===== src/rtl/dna_kmer_rolling_hash_pkg.sv =====
// Shared DNA stream definitions: 2-bit base codes, ASCII letters, hasher state.
package dna_hash_pkg;

    typedef logic [1:0] base_code_t;

    localparam base_code_t CODE_A = 2'd0;
    localparam base_code_t CODE_T = 2'd1;
    localparam base_code_t CODE_C = 2'd2;
    localparam base_code_t CODE_G = 2'd3;

    localparam logic [7:0] ASCII_A_UP = 8'h41;
    localparam logic [7:0] ASCII_T_UP = 8'h54;
    localparam logic [7:0] ASCII_C_UP = 8'h43;
    localparam logic [7:0] ASCII_G_UP = 8'h47;
    localparam logic [7:0] ASCII_A_LO = 8'h61;
    localparam logic [7:0] ASCII_T_LO = 8'h74;
    localparam logic [7:0] ASCII_C_LO = 8'h63;
    localparam logic [7:0] ASCII_G_LO = 8'h67;

    // FILL: fewer than K consecutive valid bases held; FULL: window complete.
    typedef enum logic {
        ST_FILL = 1'b0,
        ST_FULL = 1'b1
    } state_t;

    // With A=0,T=1,C=2,G=3 the Watson-Crick partner differs only in bit 0.
    function automatic base_code_t complement_code(input base_code_t code);
        return code ^ 2'b01;
    endfunction

endpackage


===== src/rtl/dna_kmer_rolling_hash_encoder.sv =====
// ASCII base to 2-bit code; anything that is not A/C/G/T (either case) is invalid.
module dna_base_encoder
    import dna_hash_pkg::*;
(
    input  logic [7:0] char_in,
    output logic       is_valid,
    output base_code_t code
);

    // Case-insensitive letter decode; N and all other bytes flag invalid.
    always_comb begin
        is_valid = 1'b1;
        code     = CODE_A;
        case (char_in)
            ASCII_A_UP, ASCII_A_LO: code = CODE_A;
            ASCII_T_UP, ASCII_T_LO: code = CODE_T;
            ASCII_C_UP, ASCII_C_LO: code = CODE_C;
            ASCII_G_UP, ASCII_G_LO: code = CODE_G;
            default:                is_valid = 1'b0;
        endcase
    end

endmodule


===== src/rtl/dna_kmer_rolling_hash.sv =====
// Streaming rolling k-mer hasher: sliding forward / reverse-complement windows,
// fill tracking across invalid bases, and a single registered output slot.
//
// Handshake: a beat transfers on either interface exactly when valid and ready
// are both high at a rising clk edge; valid never depends on ready, and the
// output holds hash_out/hash_pos stable while hash_valid && !hash_ready.
module dna_kmer_rolling_hash
    import dna_hash_pkg::*;
#(
    parameter  int K         = 4,
    parameter  int CANONICAL = 0,
    parameter  int POS_W     = 32,
    localparam int HASH_W    = 2 * K
) (
    input  logic              clk,
    input  logic              rst,
    input  logic              char_valid,
    output logic              char_ready,
    input  logic [7:0]        char_in,
    input  logic              flush,
    output logic              hash_valid,
    input  logic              hash_ready,
    output logic [HASH_W-1:0] hash_out,
    output logic [POS_W-1:0]  hash_pos
);

    localparam logic [4:0] K_FILL = 5'(K);

    logic                  accept;
    logic                  enc_valid;
    base_code_t            enc_code;

    state_t                state_q, state_d, state_base;
    logic [4:0]            fill_q, fill_d, fill_base, fill_inc;
    logic [HASH_W-1:0]     fwd_q, fwd_d, fwd_base, fwd_new;
    logic [HASH_W-1:0]     rc_q, rc_d, rc_base, rc_new;
    logic [POS_W-1:0]      pos_q, pos_d, pos_base;
    logic [HASH_W+1:0]     fwd_ext;
    logic                  emit;
    logic [HASH_W-1:0]     hash_sel;

    // The output slot frees either because it is empty or because it drains now.
    assign char_ready = !hash_valid || hash_ready;
    assign accept     = char_valid && char_ready;

    dna_base_encoder u_encoder (
        .char_in  (char_in),
        .is_valid (enc_valid),
        .code     (enc_code)
    );

    // Flush takes effect before the accepted base, so build the "base" view of
    // every register first, then apply the base on top of it.
    always_comb begin
        state_base = flush ? ST_FILL : state_q;
        fill_base  = flush ? 5'd0 : fill_q;
        fwd_base   = flush ? '0 : fwd_q;
        rc_base    = flush ? '0 : rc_q;
        pos_base   = flush ? '0 : pos_q;

        fill_inc   = fill_base + 5'd1;
        fwd_ext    = {fwd_base, enc_code};
        fwd_new    = fwd_ext[HASH_W-1:0];
        rc_new     = (rc_base >> 2) | (HASH_W'(complement_code(enc_code)) << (HASH_W - 2));

        fill_d     = fill_base;
        fwd_d      = fwd_base;
        rc_d       = rc_base;
        pos_d      = pos_base;
        if (accept) begin
            pos_d = pos_base + POS_W'(1);
            if (enc_valid) begin
                fwd_d  = fwd_new;
                rc_d   = rc_new;
                fill_d = (fill_base == K_FILL) ? K_FILL : fill_inc;
            end else begin
                fill_d = 5'd0;
            end
        end
    end

    // FSM next state: a valid base completing the window enters FULL, an invalid one drops to FILL.
    always_comb begin
        state_d = state_base;
        case (state_base)
            ST_FILL: begin
                if (accept && enc_valid && fill_inc == K_FILL) state_d = ST_FULL;
            end
            ST_FULL: begin
                if (accept && !enc_valid) state_d = ST_FILL;
            end
            default: state_d = ST_FILL;
        endcase
    end

    // FSM outputs: emit on every valid base that leaves the window complete.
    always_comb begin
        emit = 1'b0;
        case (state_base)
            ST_FILL: emit = accept && enc_valid && (fill_inc == K_FILL);
            ST_FULL: emit = accept && enc_valid;
            default: emit = 1'b0;
        endcase
        hash_sel = fwd_new;
        if (CANONICAL != 0 && rc_new < fwd_new) hash_sel = rc_new;
    end

    // FSM state register.
    always_ff @(posedge clk) begin
        if (rst) state_q <= ST_FILL;
        else     state_q <= state_d;
    end

    // Window, fill and position registers.
    always_ff @(posedge clk) begin
        if (rst) begin
            fill_q <= 5'd0;
            fwd_q  <= '0;
            rc_q   <= '0;
            pos_q  <= '0;
        end else begin
            fill_q <= fill_d;
            fwd_q  <= fwd_d;
            rc_q   <= rc_d;
            pos_q  <= pos_d;
        end
    end

    // Output slot: load on emit, drain on hash_ready, otherwise hold.
    always_ff @(posedge clk) begin
        if (rst) begin
            hash_valid <= 1'b0;
            hash_out   <= '0;
            hash_pos   <= '0;
        end else if (emit) begin
            hash_valid <= 1'b1;
            hash_out   <= hash_sel;
            hash_pos   <= pos_base;
        end else if (hash_ready) begin
            hash_valid <= 1'b0;
        end
    end

endmodule


===== config.mk =====
export PLATFORM = asap7
export DESIGN_NAME = dna_kmer_rolling_hash
export DESIGN_NICKNAME = d
export VERILOG_FILES = /design/src/rtl/dna_kmer_rolling_hash_pkg.sv /design/src/rtl/dna_kmer_rolling_hash_encoder.sv /design/src/rtl/dna_kmer_rolling_hash.sv
export SDC_FILE = /design/constraint.sdc
export NUM_CORES = 1
export LEC_CHECK = 0
export BUFFER_PORTS_ARGS = -buffer_cell BUFx2_ASAP7_75t_R
export CORE_UTILIZATION = 53
export CORNER = BC
export DETAILED_ROUTE_END_ITERATION = 6
export MAX_ROUTING_LAYER = M5
export PLACE_DENSITY = 0.78
export SLEW_MARGIN = 20
export SYNTH_ARGS = -nofsm -noshare
export SYNTH_HDL_FRONTEND = slang
export SYNTH_HIERARCHICAL = 1
export SYNTH_MINIMUM_KEEP_SIZE = 0
export SYNTH_SLANG_ARGS = --single-unit

===== constraint.sdc =====
# times in ps, capacitances in fF
create_clock -name clk -period 190 [get_ports clk]
set_input_delay 9.5 -clock clk [delete_from_list [all_inputs] [get_ports clk]]
set_output_delay 9.5 -clock clk [all_outputs]
set_load 0.5 [all_outputs]

; Yosys cells after proc, flatten, opt, wreduce, memory -nomap -nowiden
; Index checks and enable logic that the tools add are counted.
[totals]
reg_bits = 87
out_inout_bits = 42
[classes]
n_addsub = 2
eq_ne = 10
muxes = 18
n_bitwise = 1
reduce_logical = 12
[ops]
columns = operator, count
row1 = == test 8 x 7 -> 1 bit (second input constant), 8
row2 = two-way mux 32 bit, 2
row3 = adder 32 x 1 -> 32 bit (second input constant), 1
row4 = two-way mux 8 bit, 3
row5 = two-way mux 5 bit, 4
row6 = == test 5 x 3 -> 1 bit (second input constant), 2
row7 = OR reduction 8 bit, 1
row8 = two-way mux 1 bit, 6
row9 = case mux 2 bit (3 select lines), 1
row10 = OR reduction 2 bit, 3
row11 = adder 5 x 1 -> 5 bit (second input constant), 1
row12 = logical AND 1 bit, 4
row13 = case mux 1 bit (2 select lines), 2
row14 = logical NOT 1 bit, 2
row15 = nonzero test 2 bit, 1
row16 = logical OR 1 bit, 1
row17 = NOT 1 bit, 1

; Longest topological paths before layout
; Gate-level depths: netlist of run 1.
[depth]
ltp_word = 7
depth_mapped = 9
ltp_nobuf = 7

; By module
; The synthesis of run 1 kept the hierarchy.
[by_module_without_submodules]
columns = module, instances, cells_each, area_per_inst_um2
row1 = dna_kmer_rolling_hash, 1, 453, 59.588
row2 = dna_base_encoder, 1, 14, 1.079

; Worst setup path before layout of run 1
; No wires, ideal clock.
[synth_timing]
kind = register -> register
start = reg pos_q[5]
end = reg pos_q[20]
t_arrival_ps = 204.8
setup_slack_ps = -29.9
stages_incl_launch_ff = 7
n_path_buf = 1
path_cell_list = DFFHQNx1 OR4x1 OR4x1 BUFx2 OR4x1 XOR2x2 AND2x2
[synth_via]
elab_chain_cells = 3
[synth_lines]
columns = element, line_no
row1 = start: declaration, dna_kmer_rolling_hash.sv:37  ; logic [POS_W-1:0] pos_q, pos_d, pos_base;
row2 = start signal: assignment, dna_kmer_rolling_hash.sv:125  ; pos_q <= pos_d;
row3 = two-way mux 32 bit, dna_kmer_rolling_hash.sv:59  ; pos_base = flush ? '0 : pos_q;
row4 = adder 32 x 1 -> 32 bit, dna_kmer_rolling_hash.sv:71  ; pos_d = pos_base + POS_W'(1);
row5 = two-way mux 32 bit, dna_kmer_rolling_hash.sv:70  ; if (accept) begin
; No other way between the ends.
; A chain may end at the register's enable or synchronous reset.

; Worst setup path in the final report of run 1
[layout_timing]
start = reg pos_q[6]
end = reg pos_q[10]
; Same word-level chain as after synthesis.

==> results.toml, run 1 <==
[floorplanning]
initial_core_util_pct = 54.2
ios = 55
dieArea_um2 = 161
core_area_um2 = 112
fp.dieH_um = 12.7
die_x_um = 12.7
rows = 39

[worst_setup_path]
cp_max_fo = 5
worstPathRequired_ps = 233
cp.arrival_ps = 242
worstRegToRegCells = 6
worstSetupPathType = "flip-flop to flip-flop"
rrSetupSlack_ps = -9
r2r-start = "pos_q[6]"
cp-end-kind = "flip-flop"
rr_endpoint = "pos_q[10]"
critPathLaunchType = "flip-flop"

[placement]
routabilityCongestion = 0.670
hpwl_um = 908
portBuffers = 53
place_area_um2 = 70.6
place_inst = 631

[yosys]
synth_top_area_cell = "DFFHQNx1"
ys_warn_count = 33
synthTopCellsByArea = "DFFHQNx1 (41%), OA211x2 (6.3%), OR3x1 (5.8%)"
ys.flop_type = "DFFHQNx1"
synthArstFlopShare_pct = 0
synth.most_common_cell = "DFFHQNx1"
synth_area_per_cell_um2 = 0.130
syn_area_um2 = 60.7
yosys-top-cells-count = "DFFHQNx1 (85), INVx1 (55), OR3x1 (40), OA211x2 (33), BUFx2 (30)"
seq_area_frac_synth_pct = 40.9
syn_inst = 467
synth-seq-cells = 85
synth_nets = 480
netlist-cell-type-count = 29
synth_top_area_share_pct = 40.9

[drt]
drt_iter0_drc = 118
wl_per_cell_um = 1.82
viasPerCell = 6.82
detail-route-antenna-nets = 0
drcViolationCount = 0
dr.pass1.iters = 4
totalWireLength_mm = 1.21
vias = 4540

[power]
switching_share_pct = 23.0
power_switching_mw = 0.286
p_comb_share_pct = 4.7
intPower_mw = 0.957
p_clk_share_pct = 41.3
leakagePower_nw = 55.6
worst_ir_drop_vdd_mv = 8.14
p_per_area_mw_per_mm2 = 16700
seq_power_share_pct = 54.0
totalPowerFinal_mw = 1.24

[sta]
layout_setup_ws_ps = -8.61
finalSetupViolations = 14
min_period_ps = 199
maxSlewViolCount = 0
clock_skew_ps = 3.53
hold_viol_final = 0
setup_tns_ps = -59.0
fmax_mhz = 5040
worst_pin_slew_ps = 77.2
rsz0062_at_grt = "true"
slew_headroom_pct = 75.9
fin_crit_sh_pct = 105

[finish]
fin_cells = 666
fin_area_um2 = 74.5
area_growth_pct = 22.9
layout-drive-gt1-share_pct = 43.9
fin_nets = 596
antennaDiodeCount = 0

[grt]
grt_pass1_wl_mm = 1.99
grt_max_degree = 26
grt_usage_pct = 12.1
grt_pass1_vias = 4225
overflow = 0

[status]
status = "finished, violations left"
violations = "setup timing"

[min_path]
min_from = "rst"
hold_class = "input port to flip-flop"
hold_depth = 4
worstHoldEndpoint = "fill_q[2]"

[clock_tree]
cts_buffer_depth = 2
insertion_delay_ps = 48
htree_levels = 3
cts_tree = "built"
cts.clk_slew.worst_paths_ps = 20
cts_sinks = 85
cts_buffers = 9
cts_root_buffer = "BUFx4"

[flow_run]
maxCapViolations = 0
-- metal layers --
| layer | track usage [%] | wire, µm | vias up |
|---|---|---|---|
| M4 | 2.42 | 112 | 39 |
| M6 | - | 0 | 0 |
| M1 | - | - | 1825 |
| M5 | 2.60 | 31 | 0 |
| M2 | 23.0 | 510 | 2407 |
| M7 | - | 0 | - |
| M3 | 17.6 | 555 | 269 |
-- repair_timing --
item / in CTS / in global routing
gates resized for setup: 3 / 0
hold buffers: 4 / 0
pin swaps: 17 / 20
setup buffers: 8 / 7
hold endpoints to repair: 11 / 0
endpoints found under the setup margin: 15 / 24
-- critical path, stage by stage (launching register included) --
cell and delay, ps:
DFFHQNx1 41, OR4x1 36, OR4x2 40, BUFx3 18
OR3x1 21, XOR2x2 24, AND2x2 14
-- placed cells by master (no fill, tap or decap), types with 2 or more instances in the layout --
| cell type | synthesis | final |
|---|---|---|
| AO21x1 | 19 | 19 |
| OA211x2 | 33 | 33 |
| BUFx4f | 0 | 3 |
| AND4x1 | 2 | 2 |
| OAI21x1 | 12 | 12 |
| BUFx6f | 2 | 12 |
| AND2x2 | 16 | 15 |
| NAND2x1 | 24 | 24 |
| OR3x1 | 40 | 40 |
| INVx1 | 55 | 55 |
| BUFx2 | 30 | 57 |
| OA21x2 | 12 | 12 |
| BUFx4 | 0 | 9 |
| BUFx3 | 0 | 68 |
| XNOR2x2 | 15 | 15 |
| AOI21x1 | 19 | 19 |
| DFFHQNx1 | 85 | 85 |
| OR5x1 | 10 | 10 |
| OR4x1 | 21 | 20 |
| XOR2x2 | 7 | 7 |
| AO32x1 | 2 | 2 |
| OR2x2 | 18 | 18 |
| AND3x1 | 8 | 8 |
| NOR2x1 | 24 | 24 |
| AOI211x1 | 6 | 6 |
-- registers in the layout (all words and copies together), names as in the netlist --
| register | flops |
|---|---|
| fill_q | 5 |
| fwd_q | 6 |
| hash_out | 8 |
| hash_pos | 32 |
| hash_valid | 1 |
| pos_q | 32 |
| state_q | 1 |
-- area by class of cell --
class                           instances  area [µm²]
Clock inverter                          2       0.219
Fill cell                             565        37.5
Timing Repair Buffer                  137        11.9
Inverter                               56        2.46
Multi-Input combinational cell        294        31.0
Tap cell                               78        2.27
Clock buffer                           14        1.94
Sequential cell                        85        24.8
-- per-stage QoR --
step | hold WS [ps] | util (%) | setup WS [ps]
after floorplan | 25.2 | - | -26.7
after detailed placement | 35.3 | 63.0 | -13.5
after global placement | 34.3 | 63.0 | -11.9
after CTS | 2.52 | 65.9 | -7.03
final | 3.14 | 66.5 | -8.61
after global routing | 1.84 | 66.5 | -10.2
-- worst max path at each step --
stage                 to  slack (ps)  startpoint
5_1_grt        pos_q[22]         -10   pos_q[11]
6_report       pos_q[10]          -9    pos_q[6]
2_1_floorplan  pos_q[21]         -27   pos_q[10]
3_3_place_gp   pos_q[25]         -12    pos_q[9]
4_1_cts        pos_q[10]          -7    pos_q[6]
3_5_place_dp   pos_q[25]         -13    pos_q[9]
-- power by group through the flow --
stage                     Clock, mW  Sequential, mW  Combinational (mW)
after floorplan                   0           0.700              0.0405
after global placement            0           0.699              0.0551
after detailed placement          0           0.699              0.0558
after CTS                     0.516           0.672              0.0577
after global routing          0.534           0.671              0.0606
final                         0.513           0.672              0.0581
-- cells by family (layout without fill, tap and decap cells) --
logic type / Yosys count / count (layout) / synth area share [%]
and+or+nand+nor: 167 / 167 / 25.5
AOI/OAI and AO/OA: 104 / 104 / 19.4
buffers and inverters: 88 / 209 / 8.15
DFF: 85 / 85 / 40.9
xor gates and xnor gates: 23 / 23 / 6.10
Power figures use the tool's default switching activity.
==> inputs of run 2 (changes only) <==
--- a/config.mk
+++ b/config.mk
@@ -5,12 +5,13 @@
 export SDC_FILE = /design/constraint.sdc
 export NUM_CORES = 1
 export LEC_CHECK = 0
-export BUFFER_PORTS_ARGS = -buffer_cell BUFx2_ASAP7_75t_R
-export CORE_UTILIZATION = 53
+export CORE_UTILIZATION = 57
 export CORNER = BC
 export DETAILED_ROUTE_END_ITERATION = 6
+export DONT_BUFFER_PORTS = 1
 export MAX_ROUTING_LAYER = M5
 export PLACE_DENSITY = 0.78
+export SKIP_LAST_GASP = 1
 export SLEW_MARGIN = 20
 export SYNTH_ARGS = -nofsm -noshare
 export SYNTH_HDL_FRONTEND = slang
==> results.toml, run 2 (synthesis gave the netlist of run 1 again) <==
[sta]
worst_pin_slew_ps = 119
finalSetupViolations = 15
slew_headroom_pct = 62.8
fin_hold_ws_ps = -45.6
hold_viol_final = 32
maxSlewViolCount = 0
min_period_ps = 204
fmax_mhz = 4900
clock_skew_ps = 4.73
layout_setup_ws_ps = -14.2
fin_crit_sh_pct = 107
rsz0062_at_grt = "true"

[grt]
grt_pass1_wl_mm = 1.96
grt_max_degree = 72
grt_pass1_vias = 4097
grt_usage_pct = 13.1
overflow = 0

[worst_setup_path]
cpPeakStageDelay_ps = 47
cp_max_fo = 4
rrSetupSlack_ps = -14
slowest_stage = "DFFHQNx1"
cpMostUsedCell = "OR5x1"
worstPathRequired_ps = 230
worstRegToRegCells = 6
endpoint = "pos_q[22]"
cp.depth = 6
cp-startpoint = "pos_q[15]"
rr_endpoint = "pos_q[22]"
critPathLaunchType = "flip-flop"
path_buf_inv = 1
cp_cell_sequence = "OR5x1 -> OR5x1 -> BUFx3 -> OR4x1 -> XNOR2x1 -> NOR2x1"
cp.arrival_ps = 244
cp-end-kind = "flip-flop"
crit_family = "simple AND/OR/NAND/NOR gates"
r2r-start = "pos_q[15]"
worstSetupPathType = "flip-flop to flip-flop"

[finish]
fillCellCount = 500
regArea_um2 = 24.8
fin_cells = 641
fin_nets = 575
reg_top3 = "hash_pos (32), pos_q (32), hash_out (8)"
area_growth_pct = 18.9
layout-drive-gt1-share_pct = 42.0
layout_commonest_cell = "DFFHQNx1"
antennaDiodeCount = 0
layout_common_cells = "DFFHQNx1 (85), BUFx2 (67), INVx1 (55)"
multi_input_area_um2 = 31.0

[clock_tree]
cts_tree = "built"
cts.clk_slew.worst_paths_ps = 33
cts_root_buffer = "BUFx2"
cts_buffer_depth = 2
cts_sinks = 85
htree_levels = 3
insertion_delay_ps = 50
cts_buffers = 9

[floorplanning]
dieArea_um2 = 152
ios = 55
initial_core_util_pct = 59.2
die_x_um = 12.3
fp.dieH_um = 12.3
core_area_um2 = 102
rows = 37

[placement]
portBuffers = 0
hpwl_um = 825
place_ws_ps = -12.2
place_inst = 558
routabilityCongestion = 0.628

[power]
switching_share_pct = 24.7
p_per_area_mw_per_mm2 = 15800
intPower_mw = 0.858
p_clk_share_pct = 37.1
p_comb_share_pct = 3.9
worst_ir_drop_vdd_mv = 7.13
leakagePower_nw = 51.9
power_switching_mw = 0.281
seq_power_share_pct = 59.0

[status]
status = "finished, violations left"
violations = "hold timing, setup timing"

[drt]
drcViolationCount = 0
detail-route-antenna-nets = 0
totalWireLength_mm = 1.25
drt_iter0_drc = 141
wl_per_cell_um = 1.95
dr.pass1.iters = 4
vias = 4463
viasPerCell = 6.96

[flow_run]
maxCapViolations = 0

[min_path]
hold_class = "input port to flip-flop"
## run 2: cell types whose count changed in the layout (fill, tap and decap cells not counted), sizes merged
cell / previous run / this run
CKINVDC: 0 / 2
BUF: 151 / 128
## run 2: repair_timing
action / CTS / global route
setup buffers: 6 / 4
resized for setup: 2 / 1
hold buffers: 54 / 4
endpoints found under the hold margin: 63 / 38
setup endpoints to repair: 16 / 18
pin swaps: 16 / 13
## run 2: through the flow
step | util (%) | power, mW | instance area, µm² | setup TNS, ps
finish | 70.4 | 1.14 | 72.1 | -103
global route | 70.4 | 1.17 | 72.1 | -146
CTS | 69.8 | 1.13 | 71.5 | -65.6
detailed placement | 63.4 | 0.725 | 65.0 | -90.2
global placement | 63.4 | 0.725 | 65.0 | -76.7
floorplan | - | 0.740 | 60.8 | -123
## run 2: final cells by class
type,count,area share (%)
sequential,85,34.4
clock inverter,4,1.15
tap,74,2.99
inverter,56,3.42
clock buffer,12,1.72
timing repair buffer,116,13.3
multi-input combinational,294,43.0
## run 2: worst min path at each step
stage               start     endpoint  slack (ps)  cells past startpoint
global route          rst    pos_q[11]         -50                      1
detailed placement    rst  hash_pos[2]          10                      1
global placement      rst   hash_valid          10                      1
floorplan             rst  hash_pos[2]          25                      2
CTS                   rst    pos_q[11]         -47                      1
finish                rst    pos_q[11]         -46                      1
## run 2: per-layer routing
metal	up-vias	global-route usage, %	routed length, µm
M1	1783	-	-
M2	2363	24.6	491
M3	284	19.3	577
M4	33	2.64	146
M5	0	2.54	30
M6	0	-	0
M7	-	-	0
## run 2: power by group through the flow
stage	clock network [mW]	registers, mW	logic, mW
after floorplan	0	0.700	0.0405
after global placement	0	0.699	0.0256
after detailed placement	0	0.699	0.0259
after CTS	0.425	0.672	0.0370
after global routing	0.448	0.673	0.0461
final	0.423	0.672	0.0441
